--- src/rtl/bin_to_bcd_seq.sv ---
// rtl/bin_to_bcd_seq.sv - iterative double-dabble binary-to-BCD converter
//
// Purpose:
//   Converts one unsigned BIN_W-bit word per transaction into DIGITS packed
//   BCD digits using shift-and-add-3. A conversion takes BIN_W SHIFT cycles.
//   The result is then held in DONE until downstream takes it.
//
// Ports:
//   clk        rising-edge clock
//   rst        synchronous active-high reset
//   in_valid   bin_in holds a word to convert
//   in_ready   converter idle and able to accept a word
//   bin_in     unsigned binary operand, sampled only at the accepting edge
//   out_valid  bcd_out holds a finished result
//   out_ready  downstream consumes the result
//   bcd_out    packed BCD, digit k = bcd_out[4k+3:4k], k=0 is units
//   busy       high while a conversion is shifting

module bin_to_bcd_seq #(
  parameter int BIN_W  = 8,
  parameter int DIGITS = 3
) (
  input  logic                  clk,
  input  logic                  rst,
  input  logic                  in_valid,
  output logic                  in_ready,
  input  logic [BIN_W-1:0]      bin_in,
  output logic                  out_valid,
  input  logic                  out_ready,
  output logic [4*DIGITS-1:0]   bcd_out,
  output logic                  busy
);

  localparam int BCD_W = 4 * DIGITS;
  localparam int SW    = BCD_W + BIN_W;
  localparam int CNT_W = $clog2(BIN_W + 1);

  // The digit field must be able to hold the largest binary input.
  if ((64'(10) ** DIGITS) <= ((64'(1) << BIN_W) - 64'(1))) begin : g_bad_params
    $error("bin_to_bcd_seq: DIGITS too small for BIN_W");
  end

  typedef enum logic [1:0] {
    S_IDLE  = 2'd0,
    S_SHIFT = 2'd1,
    S_DONE  = 2'd2
  } state_e;

  state_e             state_q;
  logic [SW-1:0]      scratch_q;
  logic [SW-1:0]      scratch_adj;
  logic [SW-1:0]      scratch_d;
  logic [CNT_W-1:0]   cnt_q;
  logic [BCD_W-1:0]   bcd_q;
  logic               in_ready_q;
  logic               out_valid_q;
  logic               busy_q;

  // Add-3 correction on every digit field in parallel, then shift left.
  // Only digits 5..9 are corrected, so each field stays <= 9 after the shift.
  always_comb begin
    scratch_adj = scratch_q;
    for (int k = 0; k < DIGITS; k++) begin
      if (scratch_q[BIN_W+4*k +: 4] >= 4'd5) begin
        scratch_adj[BIN_W+4*k +: 4] = scratch_q[BIN_W+4*k +: 4] + 4'd3;
      end
    end
    scratch_d = scratch_adj << 1;
  end

  always_ff @(posedge clk) begin
    if (rst) begin
      state_q     <= S_IDLE;
      scratch_q   <= '0;
      cnt_q       <= '0;
      bcd_q       <= '0;
      in_ready_q  <= 1'b1;
      out_valid_q <= 1'b0;
      busy_q      <= 1'b0;
    end else begin
      case (state_q)
        S_IDLE: begin
          if (in_valid) begin
            scratch_q  <= {{BCD_W{1'b0}}, bin_in};
            cnt_q      <= CNT_W'(BIN_W);
            state_q    <= S_SHIFT;
            in_ready_q <= 1'b0;
            busy_q     <= 1'b1;
          end
        end
        S_SHIFT: begin
          scratch_q <= scratch_d;
          cnt_q     <= cnt_q - CNT_W'(1);
          // Last shift: publish the digit field straight from the next value.
          if (cnt_q == CNT_W'(1)) begin
            bcd_q       <= scratch_d[SW-1:BIN_W];
            state_q     <= S_DONE;
            busy_q      <= 1'b0;
            out_valid_q <= 1'b1;
          end
        end
        S_DONE: begin
          if (out_ready) begin
            state_q     <= S_IDLE;
            out_valid_q <= 1'b0;
            in_ready_q  <= 1'b1;
          end
        end
        default: begin
          state_q     <= S_IDLE;
          in_ready_q  <= 1'b1;
          out_valid_q <= 1'b0;
          busy_q      <= 1'b0;
        end
      endcase
    end
  end

  assign in_ready  = in_ready_q;
  assign out_valid = out_valid_q;
  assign busy      = busy_q;
  assign bcd_out   = bcd_q;

endmodule

--- config.mk ---
export PLATFORM = ihp-sg13g2
export DESIGN_NAME = bin_to_bcd_seq
export DESIGN_NICKNAME = d
export VERILOG_FILES = /design/src/rtl/bin_to_bcd_seq.sv
export SDC_FILE = /design/constraint.sdc
export NUM_CORES = 1
export LEC_CHECK = 0
export BUFFER_PORTS_ARGS = -buffer_cell sg13g2_buf_2
export CAP_MARGIN = 20
export CELL_PAD_IN_SITES_DETAIL_PLACEMENT = 0
export CELL_PAD_IN_SITES_GLOBAL_PLACEMENT = 1
export CORE_MARGIN = 17
export CORE_UTILIZATION = 50
export CTS_CLUSTER_DIAMETER = 40
export DETAILED_ROUTE_END_ITERATION = 12
export GPL_TIMING_DRIVEN = 1
export PLACE_DENSITY_LB_ADDON = 0.1
export SLEW_MARGIN = 20
export SYNTH_ARGS = -nofsm -noshare
export SYNTH_HDL_FRONTEND = slang
export SYNTH_SLANG_ARGS = --single-unit
--- constraint.sdc ---
create_clock -name clk -period 1.7 [get_ports clk]
set_input_delay 0.17 -clock clk [delete_from_list [all_inputs] [get_ports clk]]
set_output_delay 0.17 -clock clk [all_outputs]
set_load 0.01 [all_outputs]
# Word-level counts from Yosys, hierarchy flattened
# Index checks and enable logic that the tools add are counted.
# W data, S select, Z words.
[totals] wordCells=51 output_inout_bits=15 regBits=41
[op_classes] add_sub_neg=4 order_cmp=3 bitwise=3 n_reduce_logical=8 n_eq_ne=6 muxes=20
[ops] cell="$pmux W20 S2" n=1
[ops] cell="$mux W20" n=1
[ops] cell="$ge A4 B3 Y1 const B" n=3
[ops] cell="$mux W4" n=3
[ops] cell="$reduce_and A3 Y1" n=4
[ops] cell="$pmux W1 S3" n=3
[ops] cell="$add A4 B2 Y4 const B" n=2
[ops] cell="$pmux W4 S2" n=1
[ops] cell="$mux W1" n=6
[ops] cell="$mux W2" n=3
[ops] cell="$ne A2 B2 Y1 const B" n=3
[ops] cell="$pmux W2 S3" n=1
[ops] cell="$eq A4 B1 Y1 const B" n=1
[ops] cell="$reduce_and A2 Y1" n=2
[ops] cell="$sub A4 B1 Y4 const B" n=1
[ops] cell="$add A3 B2 Y3 const B" n=1
[ops] cell="$mux W3" n=1
[ops] cell="$not A1 Y1" n=3
[ops] cell="$eq A2 B1 Y1 const B" n=1
[ops] cell="$eq A2 B2 Y1 const B" n=1
[ops] cell="$logic_not A2 Y1" n=1
[ops] cell="$reduce_bool A2 Y1" n=1

# Longest topological paths before layout
# Gate-level depths: netlist (run 1).
[depth] depth_word=3 depth_mapped=7

# Worst setup path after synthesis (run 1)
# OpenSTA, ideal clock, no wires.
[synth_timing] kind="register to register" from="register state_q[0]" to="register bcd_q[7], in the netlist bcd_out[7]" arrival_time_ps=875 required_time_ps=1574 path_stages_with_launch=7 path_slack_ps=699 path_cell_list="dfrbpq_1 -> nor2b_2 -> and4_1 -> buf_8 -> buf_16 -> nor2_2 -> nor3_2"
[synth_via] elab_chain_cells=2
[synth_rtl] element="start: declaration" line="49" text="state_e state_q;"
[synth_rtl] element="start signal: assignment" line="73" text="state_q <= S_IDLE;"
[synth_rtl] element="start signal: assignment" line="86" text="state_q <= S_SHIFT;"
[synth_rtl] element="start signal: assignment" line="97" text="state_q <= S_DONE;"
[synth_rtl] element="$eq A2 B1 Y1" line="81" text="case (state_q)"
[synth_rtl] element="$reduce_and A2 Y1 (no line)"
[synth_rtl] element="end signal: assignment" line="96" text="bcd_q <= scratch_d[SW-1:BIN_W];"
[synth_rtl] element="end: declaration" line="54" text="logic [BCD_W-1:0] bcd_q;"
# No other way between the ends.
# A chain may end at the register's enable or synchronous reset.

# Final worst setup path (run 1)
[layout_timing] from="register state_q[0]" to="register bcd_q[8], in the netlist bcd_out[8]"
# Same word-level chain as after synthesis.

==> impl_metrics.tcl, run 1 <==
set metrics [dict create \
    hold_class "primary input to register" \
    post-route-cell-area_sq_um 4380 \
    drtIter0Drc 67 \
    io_buffers 26 \
    route.detailed.drc 0 \
    synthesis.area_per_instance_sq_um 17.05 \
    synth_top_cell_by_area "dfrbpq_1" \
    synth_common_cells "41 x dfrbpq_1, 38 x nor2_1, 20 x o21ai_1, 19 x a21oi_1, 18 x nor3_1" \
    ys_warn_count 1 \
    type_of_the_worst_setup_path "register to register" \
    finalSetupTns_ns 0 \
    timing.reg2reg.setup_slack_ns 0.44 \
    first_pass_grt_wire_length_mm 10.07 \
    fraction_of_final_layout_cells_sized_beyond_drive_strength_1_pct 14.38 \
    syn-cell-area_sq_um 3718 \
    flow.area_growth_from_synthesis_pct 17.81 \
    floorplan.initialDensity_pct 52.03 \
    layout_setup_ws_ns 0.4402 \
    internal-power_w 0.001625 \
    maxCapViolations 0 \
    dr.max_layer_used "Metal4" \
    reg2reg_from "state_q[0]$_SDFFE_PP0P_" \
    metal2Wirelength_mm 2.973 \
    timing.slew.headroom_pct 87.33 \
    postCtsSetupRepairBufs 0 \
    static-leakage-power_nw 188.2 \
    clk_transition_reported_paths_ns 0.05 \
    ys_seq_area_share_pct 54.03 \
    pin_count 27 \
    routed-via-count 1699 \
    dr_wl_metal4_um 68 \
    worst_setup_path_end_kind "register" \
    utilization_pct 61.30 \
    route.metal3.wl_mm 3.057 \
    hold_path.startpoint "bin_in[0]" \
    clkPwrFrac_pct 22.4 \
    swShare_pct 17.51 \
    vdd_ir_drop_max_uv 2532 \
    grt_max_degree 9 \
    ctsRootBufferMaster "buf_4" \
    postRouteWirelength_mm 6.098 \
    synth_ff_type "dfrbpq_1" \
    critPathLaunchType "register" \
    pwr_density_cell_nw_per_um2 449.8 \
    hold_depth 3 \
    tritoncts "done" \
    netlist.area_leader.share_pct 54.03 \
    antenna-diode-count 0 \
    detail_route.vias_per_cell 5.552 \
    clock_skew_after_layout_ns 0.005035 \
    dp_hpwl_mm 4.557 \
    tightestPinTransition_ns 0.3178 \
    n_tap_cell 0 \
    critical_path.reg2reg.endpoint "bcd_out[8]$_SDFFE_PP0P_" \
    fin_crit_sh_pct 74.11 \
    synth_most_common_cell "dfrbpq_1" \
    grt-ovfl-total 0 \
    power.switching_w 0.0003449 \
    via_count_of_the_first_global_routing_pass 1751 \
    drtPass1Iterations 6 \
    max_fanout_violation_count 0 \
    timing.critical_path.arrival_ns 1.37 \
    final-max-slew-violation-count 0 \
    maxClockFrequency_mhz 793.8 \
    routabilityCongestion 0.4691 \
    run_status "finished, final reports clean" \
    antenna_left 0 \
    hold-path-endpoint "scratch_q[0]$_SDFFE_PP0P_" \
    detailedPlace.worstSlack_ns 0.4735 \
    htreeDepth 3 \
    cts_resized 0 \
    fp.dieW_um 120.2 \
    critPathRequiredTime_ns 1.81 \
    place_area_sq_um 4211 \
    global_route_total_usage_across_every_layer_pct 6.303 \
    design.final.nets 313 \
    seqPwrFrac_pct 69.9 \
    distinct_cell_type_count_of_the_synthesized_netlist 30 \
    final_hold_violating_endpoints 0 \
    avgRoutedWirePerCell_um 19.93 \
    timing.reg2reg.worst_path_depth 6 \
    path_max_fanout 8 \
    rsz0062_at_grt "false" \
    die_height_um 120.2 \
    p_comb_share_pct 7.8 \
    postSynthRegisterBits 41 \
    cts_made_buffers 9 \
    antenna_found_initial 0 \
    post_synth_main_area_contributors "dfrbpq_1 54%, nor2_1 7.4%, o21ai_1 4.9%" \
    maximum_buffer_depth_of_the_clock_tree 2 \
    filler_cell_count 401 \
    worstSkewPairLatency_ns 0.23 \
    floorplan.core_area_sq_um 7145 \
    cts.sinks 41 \
    design.die.area_sq_um 14460 \
    fin_crit_ns 1.260 \
    hold_buffers 0 \
    count_of_endpoints_failing_setup_in_the_final_report 0 \
    total_power_w 0.001970 \
    instance_count_of_the_mapped_netlist 218 \
    num_rows 22 \
]
## flip-flops by register name, indices dropped and copies added (netlist names)
| register | count |
|---|---|
| bcd_out | 12 |
| busy | 1 |
| cnt_q | 4 |
| in_ready | 1 |
| out_valid | 1 |
| scratch_q | 20 |
| state_q | 2 |
## worst max-delay path by stage
stage | startpoint | end | slack, ns | cells after the start
floorplan | state_q[0]$_SDFFE_PP0P_ | bcd_out[7]$_SDFFE_PP0P_ | 0.70 | 6
global placement | state_q[0]$_SDFFE_PP0P_ | bcd_out[7]$_SDFFE_PP0P_ | 0.48 | 6
detailed placement | state_q[0]$_SDFFE_PP0P_ | bcd_out[8]$_SDFFE_PP0P_ | 0.47 | 6
CTS | state_q[0]$_SDFFE_PP0P_ | bcd_out[8]$_SDFFE_PP0P_ | 0.45 | 6
global route | state_q[1]$_SDFFE_PP0P_ | bcd_out[8]$_SDFFE_PP0P_ | 0.32 | 7
finish | state_q[0]$_SDFFE_PP0P_ | bcd_out[8]$_SDFFE_PP0P_ | 0.44 | 6
## cells by family after synthesis
logic type / count (synthesis) / synth area share, %
multiplexers: 8 / 3.905
AND/OR/NAND/NOR: 95 / 21.38
XOR/XNOR: 4 / 1.562
AO/OA/AOI/OAI: 53 / 14.10
flip-flops: 41 / 54.03
other: 1 / 0.1952
buffers and inverters: 16 / 4.832
## cell usage in the layout, fill, tap and decap left out, drive strengths merged, types with 2 or more instances in the layout
cell type / count
a21oi: 22
a221oi: 2
a22oi: 9
and2: 2
buf: 50
dfrbpq: 41
inv: 14
mux2: 8
nand2: 18
nand2b: 4
nand3: 3
nor2: 39
nor2b: 2
nor3: 19
nor4: 2
o21ai: 20
or2: 4
tiehi: 41
xnor2: 3
## worst max-delay path: stages, from the launching register on
cell and delay [ns]:
dfrbpq_1 0.26, nor2b_2 0.15, and4_1 0.29, buf_1 0.14
buf_1 0.15, o21ai_1 0.08, a21oi_1 0.07
## area by class of cell
class / instances / area, sq um / area share [%]
clock inverters: 7 / 38.10 / 0.8699
inverters: 7 / 38.10 / 0.8699
tie cells: 41 / 297.6 / 6.794
repair buffers: 41 / 344.7 / 7.871
clock buffers: 9 / 130.6 / 2.983
multi-input cells: 160 / 1522 / 34.76
flip-flops and latches: 41 / 2009 / 45.86
## routing by layer
layer	track usage, %	vias to the layer above
Metal5	0	-
Metal4	0	0
Metal3	11.32	19
Metal2	14.17	757
Metal1	-	923
## through the flow
step	std cells	hold WS, ns
2_1_floorplan	258	0.2809
3_3_place_gp	290	0.2968
3_5_place_dp	290	0.2960
4_1_cts	306	0.1196
5_1_grt	306	0.1147
6_report	306	0.1325
## power by group through the flow
stage | clock network (W) | logic [W] | registers [W]
final | 0.000441 | 0.000153 | 0.00138
after global routing | 0.000491 | 0.000175 | 0.00138
after CTS | 0.000450 | 0.000153 | 0.00138
after detailed placement | 0 | 0.000152 | 0.00139
after global placement | 0 | 0.000151 | 0.00139
after floorplan | 0 | 0.000110 | 0.00139
Power figures use the tool's default switching activity.
==> run 2, diff against run 1 <==
--- a/config.mk
+++ b/config.mk
@@ -5,12 +5,13 @@
 export SDC_FILE = /design/constraint.sdc
 export NUM_CORES = 1
 export LEC_CHECK = 0
+export ABC_AREA = 1
 export BUFFER_PORTS_ARGS = -buffer_cell sg13g2_buf_2
 export CAP_MARGIN = 20
 export CELL_PAD_IN_SITES_DETAIL_PLACEMENT = 0
 export CELL_PAD_IN_SITES_GLOBAL_PLACEMENT = 1
 export CORE_MARGIN = 17
-export CORE_UTILIZATION = 50
+export CORE_UTILIZATION = 46
 export CTS_CLUSTER_DIAMETER = 40
 export DETAILED_ROUTE_END_ITERATION = 12
 export GPL_TIMING_DRIVEN = 1
==> constraint.sdc (replaced) <==
create_clock -name clk -period 1.2 [get_ports clk]
set_input_delay 0.12 -clock clk [delete_from_list [all_inputs] [get_ports clk]]
set_output_delay 0.12 -clock clk [all_outputs]
set_load 0.01 [all_outputs]
==> run 2 against run 1 <==
Synthesized cell count is 11% higher. Fmax increased by 19%. Final area increased by 2.0%. First-iteration DRC count increased by 10%. Critical path depth is the same. Sequential share of layout area is 0.91 points lower. Clock skew grew 0.0013 ns. Critical path type unchanged. Hold slack lost 0.060 ns. Die area rose by 7.5%. Global-route usage down 0.53 points.
==> impl_metrics.tcl, run 2 <==
set metrics [dict create \
    dr_wl_metal4_um 47 \
    tritoncts "done" \
    flow.area_growth_from_synthesis_pct 18.19 \
    type_of_the_worst_setup_path "register to register" \
    grt-ovfl-total 0 \
    via_count_of_the_first_global_routing_pass 1698 \
    utilization_pct 56.96 \
    design.final.nets 339 \
    top_register "scratch_q" \
    synth_top_cell_by_area "dfrbpq_1" \
    num_rows 23 \
    hold_buffers 0 \
    cts_made_buffers 9 \
    synth_common_cells "45 x a21oi_1, 44 x nand2_1, 41 x dfrbpq_1, 24 x inv_1, 21 x o21ai_1" \
    postRouteWirelength_mm 5.993 \
    place_area_sq_um 4300 \
    design.die.area_sq_um 15540 \
    reg2reg_from "state_q[1]$_SDFFE_PP0P_" \
    instance_count_of_the_mapped_netlist 242 \
    htreeDepth 3 \
    worstSetupStartpoint "state_q[1]$_SDFFE_PP0P_" \
    clock_skew_after_layout_ns 0.006354 \
    critPathRequiredTime_ns 1.31 \
    n_tap_cell 0 \
    worstSkewPairLatency_ns 0.23 \
    ys_warn_count 1 \
    first_pass_grt_wire_length_mm 9.792 \
    synthesis.area_per_instance_sq_um 15.62 \
    p_comb_share_pct 8.2 \
    static-leakage-power_nw 221.0 \
    seqPwrFrac_pct 69.8 \
    hold_path.startpoint "rst" \
    synth_most_common_cell "a21oi_1" \
    cts.sinks 41 \
    rsz0062_at_grt "false" \
    worst_setup_path_end_kind "register" \
    path_cells "nor2_2 > buf_1 > buf_1 > nor2b_1 > a21oi_1 > a21oi_1" \
    maxCapViolations 0 \
    io_buffers 26 \
    pin_count 27 \
    final-max-slew-violation-count 0 \
    fin_crit_sh_pct 88.01 \
    vdd_ir_drop_max_uv 6638 \
    dp_hpwl_mm 4.618 \
    syn-cell-area_sq_um 3781 \
    timing.critical_path.arrival_ns 1.16 \
    tightestPinTransition_ns 0.2700 \
    power.switching_w 0.0004929 \
    internal-power_w 0.002309 \
    cp_slowest_stage_delay_ns 0.24 \
    fp.dieW_um 124.7 \
    final_hold_violating_endpoints 0 \
    fin_crit_ns 1.056 \
    antenna-diode-count 0 \
    ys_seq_area_share_pct 53.12 \
    crit_path_top_delay_cell "dfrbpq_1" \
    swShare_pct 17.59 \
    hold_class "primary input to register" \
    avgRoutedWirePerCell_um 18.05 \
    total_power_w 0.002802 \
    routed-via-count 1648 \
    finalHoldWorstSlack_ns 0.07239 \
    pwr_density_cell_nw_per_um2 627.0 \
    timing.slew.headroom_pct 89.23 \
    grt_max_degree 9 \
    die_height_um 124.7 \
    distinct_cell_type_count_of_the_synthesized_netlist 27 \
    route.detailed.drc 0 \
    path_max_fanout 8 \
    cts_resized 0 \
    run_status "finished, final reports clean" \
    finalSetupTns_ns 0 \
    antenna_found_initial 0 \
    metal2Wirelength_mm 3.257 \
    detail_route.vias_per_cell 4.964 \
    routabilityCongestion 0.4549 \
    clkPwrFrac_pct 22.0 \
    post_synth_main_area_contributors "dfrbpq_1 53%, a21oi_1 11%, nand2_1 8.4%" \
    fraction_of_final_layout_cells_sized_beyond_drive_strength_1_pct 15.06 \
    drtIter0Drc 74 \
    netlist.area_leader.share_pct 53.12 \
    layout.cells.most_common_list "45 x a21oi_1, 44 x nand2_1, 41 x dfrbpq_1, 41 x tiehi, 31 x inv_1" \
    clk_transition_reported_paths_ns 0.04 \
    route.metal3.wl_mm 2.688 \
    largest_register_ff_count 20 \
    drtPass1Iterations 4 \
    antenna_left 0 \
    postCtsSetupRepairBufs 0 \
    ctsRootBufferMaster "buf_4" \
    maxClockFrequency_mhz 946.9 \
    postSynthRegisterBits 41 \
    count_of_endpoints_failing_setup_in_the_final_report 0 \
    maximum_buffer_depth_of_the_clock_tree 2 \
    global_route_total_usage_across_every_layer_pct 5.775 \
    floorplan.core_area_sq_um 7845 \
    final_common_cell "a21oi_1" \
    critPathLaunchType "register" \
    post-route-cell-area_sq_um 4469 \
    synth_ff_type "dfrbpq_1" \
    floorplan.initialDensity_pct 48.20 \
    max_fanout_violation_count 0 \
]
-- run 2: cell types whose count changed after synthesis, sizes merged, moves of 3 or more --
cell / previous run / this run
nor2: 39 / 12
or2: 4 / 1
nand3: 3 / 7
a22oi: 9 / 3
nand2: 18 / 48
inv: 7 / 30
a21oi: 22 / 46
nor2b: 2 / 7
mux2: 8 / 0
nor3: 19 / 2
-- run 2: power by group through the flow --
stage               Combinational, W  Clock, W  Sequential (W)
detailed placement          0.000229         0         0.00198
CTS                         0.000230  0.000636         0.00196
global route                0.000264  0.000704         0.00196
finish                      0.000230  0.000615         0.00196
global placement            0.000227         0         0.00198
floorplan                   0.000168         0         0.00198
-- run 2: routing by layer --
| metal | track usage (%) | up-vias | part of all wire, % |
|---|---|---|---|
| Metal3 | 9.186 | 10 | 45 |
| Metal2 | 14.58 | 687 | 54 |
| Metal5 | 0 | - | 0 |
| Metal4 | 0 | 0 | 0.78 |
| Metal1 | - | 951 | - |
-- run 2: through the flow --
step / setup slack (ns) / cells
after CTS: 0.1385 / 332
final: 0.1439 / 332
after global routing: 0.01872 / 332
after detailed placement: 0.1531 / 316
after floorplan: 0.3724 / 282
after global placement: 0.1574 / 316
-- run 2: cells by family (layout without fill, tap and decap cells) --
kind of cell	after synthesis	after routing	synth area share, %
buffers and inverters	41	91	9.357
other	1	41	0.1919
DFF	41	41	53.12
xor gates and xnor gates	6	6	2.303
AOI/OAI and AO/OA	70	70	17.08
and+or+nand+nor	83	83	17.95
-- run 2: worst paths after layout --
kind / endpoint / slack, ns / depth (start not counted)
worst min register to register: out_valid$_SDFFE_PP0P_ / 0.30 / 2
worst max register to register: scratch_q[5]$_SDFFE_PP0P_ / 0.14 / 6
worst max-delay path: scratch_q[5]$_SDFFE_PP0P_ / 0.14 / 6
worst min-delay path: scratch_q[19]$_SDFFE_PP0P_ / 0.07 / 2
-- run 2: final cells by class --
class                      instances  area (sq um)
clock inverter                     7         38.10
fill                             476          3377
inverter                          30         192.3
multi-input combinational        159          1412
timing repair buffer              45         390.1
sequential                        41          2009
clock buffer                       9         130.6
tie                               41         297.6
-- run 2: critical path: cells and delay by family, from the launching register on --
family | cells | cell delay, ns
and+or+nand+nor | 2 | 0.16
DFF | 1 | 0.24
buffers and inverters | 2 | 0.39
AOI/OAI and AO/OA | 2 | 0.14
==> run 3, diff against run 2 <==
--- a/config.mk
+++ b/config.mk
@@ -8,7 +8,7 @@
 export ABC_AREA = 1
 export BUFFER_PORTS_ARGS = -buffer_cell sg13g2_buf_2
 export CAP_MARGIN = 20
-export CELL_PAD_IN_SITES_DETAIL_PLACEMENT = 0
+export CELL_PAD_IN_SITES_DETAIL_PLACEMENT = 1
 export CELL_PAD_IN_SITES_GLOBAL_PLACEMENT = 1
 export CORE_MARGIN = 17
 export CORE_UTILIZATION = 46
==> run 3 against run 2 <==
Final area unchanged. Largest power group unchanged. Critical path type unchanged. Combinational power about the same. Sequential power hardly changed.
==> impl_metrics.tcl, run 3 (synthesis results as in run 2) <==
set metrics [dict create \
    run_status "finished, final reports clean" \
    layout_setup_ws_ns 0.1472 \
    path_max_fanout 8 \
    antenna-diode-count 0 \
    dp_hpwl_mm 4.939 \
    rsz0062_at_grt "false" \
    routed-via-count 1700 \
    place_area_sq_um 4300 \
    p_comb_share_pct 8.2 \
    num_rows 23 \
    detailedPlace.worstSlack_ns 0.1428 \
    cts_resized 0 \
    antenna_found_initial 0 \
    flow.area_growth_from_synthesis_pct 18.19 \
    htreeDepth 3 \
    n_tap_cell 0 \
    tritoncts "done" \
    worst_setup_path_end_kind "register" \
    maxClockFrequency_mhz 949.8 \
    fin_crit_ns 1.053 \
    power.switching_w 0.0005022 \
    design.final.nets 339 \
    type_of_the_worst_setup_path "register to register" \
    postCtsSetupRepairBufs 0 \
    routabilityCongestion 0.4549 \
    io_buffers 26 \
    route.detailed.drc 0 \
    critPathRequiredTime_ns 1.31 \
    grt-ovfl-total 0 \
    die_height_um 124.7 \
    final_hold_violating_endpoints 0 \
    fp.dieW_um 124.7 \
    dr_wl_metal4_um 39 \
    maxCapViolations 0 \
    fraction_of_final_layout_cells_sized_beyond_drive_strength_1_pct 15.06 \
    maximum_buffer_depth_of_the_clock_tree 2 \
    critPathCapture "scratch_q[5]$_SDFFE_PP0P_" \
    critical_path.reg2reg.endpoint "scratch_q[5]$_SDFFE_PP0P_" \
    clock_skew_after_layout_ns 0.006423 \
    antenna_left 0 \
    pin_count 27 \
    timing.critical_path.arrival_ns 1.16 \
    swShare_pct 17.87 \
    reg2reg_from "state_q[1]$_SDFFE_PP0P_" \
    metal2Wirelength_mm 3.587 \
    worstSetupStartpoint "state_q[1]$_SDFFE_PP0P_" \
    via_count_of_the_first_global_routing_pass 1773 \
    timing.slew.headroom_pct 89.45 \
    top_register "scratch_q" \
    fin_crit_sh_pct 87.73 \
    first_pass_grt_wire_length_mm 10.58 \
    vdd_ir_drop_max_uv 4648 \
    design.die.area_sq_um 15540 \
    worstSkewPairLatency_ns 0.23 \
    count_of_endpoints_failing_setup_in_the_final_report 0 \
    filler_cell_count 569 \
    route.metal3.wl_mm 2.729 \
    clk_transition_reported_paths_ns 0.05 \
    hold_depth 2 \
    static-leakage-power_nw 192.1 \
    grt_max_degree 9 \
    hold_buffers 0 \
    ctsRootBufferMaster "buf_4" \
    largest_register_ff_count 20 \
    critPathLaunchType "register" \
    floorplan.initialDensity_pct 48.20 \
    final_common_cell "a21oi_1" \
    postRouteWirelength_mm 6.356 \
    clkPwrFrac_pct 22.2 \
    avgRoutedWirePerCell_um 19.14 \
    final-max-slew-violation-count 0 \
    drtIter0Drc 55 \
    finalSetupTns_ns 0 \
    finalHoldWorstSlack_ns 0.07106 \
    hold_class "primary input to register" \
    detail_route.vias_per_cell 5.120 \
    post-route-cell-area_sq_um 4469 \
    timing.reg2reg.worst_path_depth 6 \
    global_route_total_usage_across_every_layer_pct 6.143 \
    max_fanout_violation_count 0 \
    seqPwrFrac_pct 69.6 \
    tightestPinTransition_ns 0.2644 \
    internal-power_w 0.002309 \
    cts_made_buffers 9 \
    cts.sinks 41 \
    drtPass1Iterations 4 \
    layout.cells.most_common_list "45 x a21oi_1, 44 x nand2_1, 41 x dfrbpq_1, 41 x tiehi, 31 x inv_1" \
    floorplan.core_area_sq_um 7845 \
    pwr_density_cell_nw_per_um2 629.0 \
    timing.reg2reg.setup_slack_ns 0.15 \
]
[run 3: worst min-delay path by stage]
| stage | from | to | slack [ns] |
|---|---|---|---|
| 6_report | rst | scratch_q[19]$_SDFFE_PP0P_ | 0.07 |
| 5_1_grt | rst | scratch_q[19]$_SDFFE_PP0P_ | 0.06 |
| 4_1_cts | rst | scratch_q[19]$_SDFFE_PP0P_ | 0.06 |
| 3_5_place_dp | out_valid$_SDFFE_PP0P_ | out_valid$_SDFFE_PP0P_ | 0.29 |
| 3_3_place_gp | bcd_out[0]$_SDFFE_PP0P_ | bcd_out[0]$_SDFFE_PP0P_ | 0.28 |
| 2_1_floorplan | rst | bcd_out[0]$_SDFFE_PP0P_ | 0.25 |
[run 3: routing by layer]
metal	track usage (%)	share of wire, %	vias up
Metal1	-	-	950
Metal2	16.23	56	738
Metal3	9.232	43	12
Metal4	0	0.61	0
Metal5	0	0	-
[run 3: area by class of cell]
| class | instances | area (sq um) | share of cell area [%] |
|---|---|---|---|
| Sequential cell | 41 | 2009 | 44.95 |
| Multi-Input combinational cell | 159 | 1412 | 31.59 |
| Timing Repair Buffer | 45 | 390.1 | 8.729 |
| Tie cell | 41 | 297.6 | 6.659 |
| Inverter | 30 | 192.3 | 4.304 |
| Clock buffer | 9 | 130.6 | 2.923 |
| Clock inverter | 7 | 38.10 | 0.8526 |
[run 3: power groups by stage]
stage	Sequential (W)	Combinational [W]	Clock (W)
detailed placement	0.00198	0.000230	0
global route	0.00196	0.000268	0.000701
CTS	0.00196	0.000232	0.000641
floorplan	0.00198	0.000168	0
global placement	0.00198	0.000227	0
finish	0.00196	0.000230	0.000624
[run 3: worst max-delay path, cell delays in order, from the launching register on]
cell and delay, ns:
dfrbpq_1 0.24, nor2_2 0.10, buf_1 0.19, buf_1 0.20
nor2b_1 0.06, a21oi_1 0.07, a21oi_1 0.07
[run 3: through the flow]
| stage | cells | power (W) | utilization, % |
|---|---|---|---|
| final | 332 | 0.002811 | 56.96 |
| after global routing | 332 | 0.002928 | 56.96 |
| after CTS | 332 | 0.002830 | 56.96 |
| after detailed placement | 316 | 0.002212 | 54.81 |
| after global placement | 316 | 0.002208 | 54.81 |
| after floorplan | 282 | 0.002149 | - |
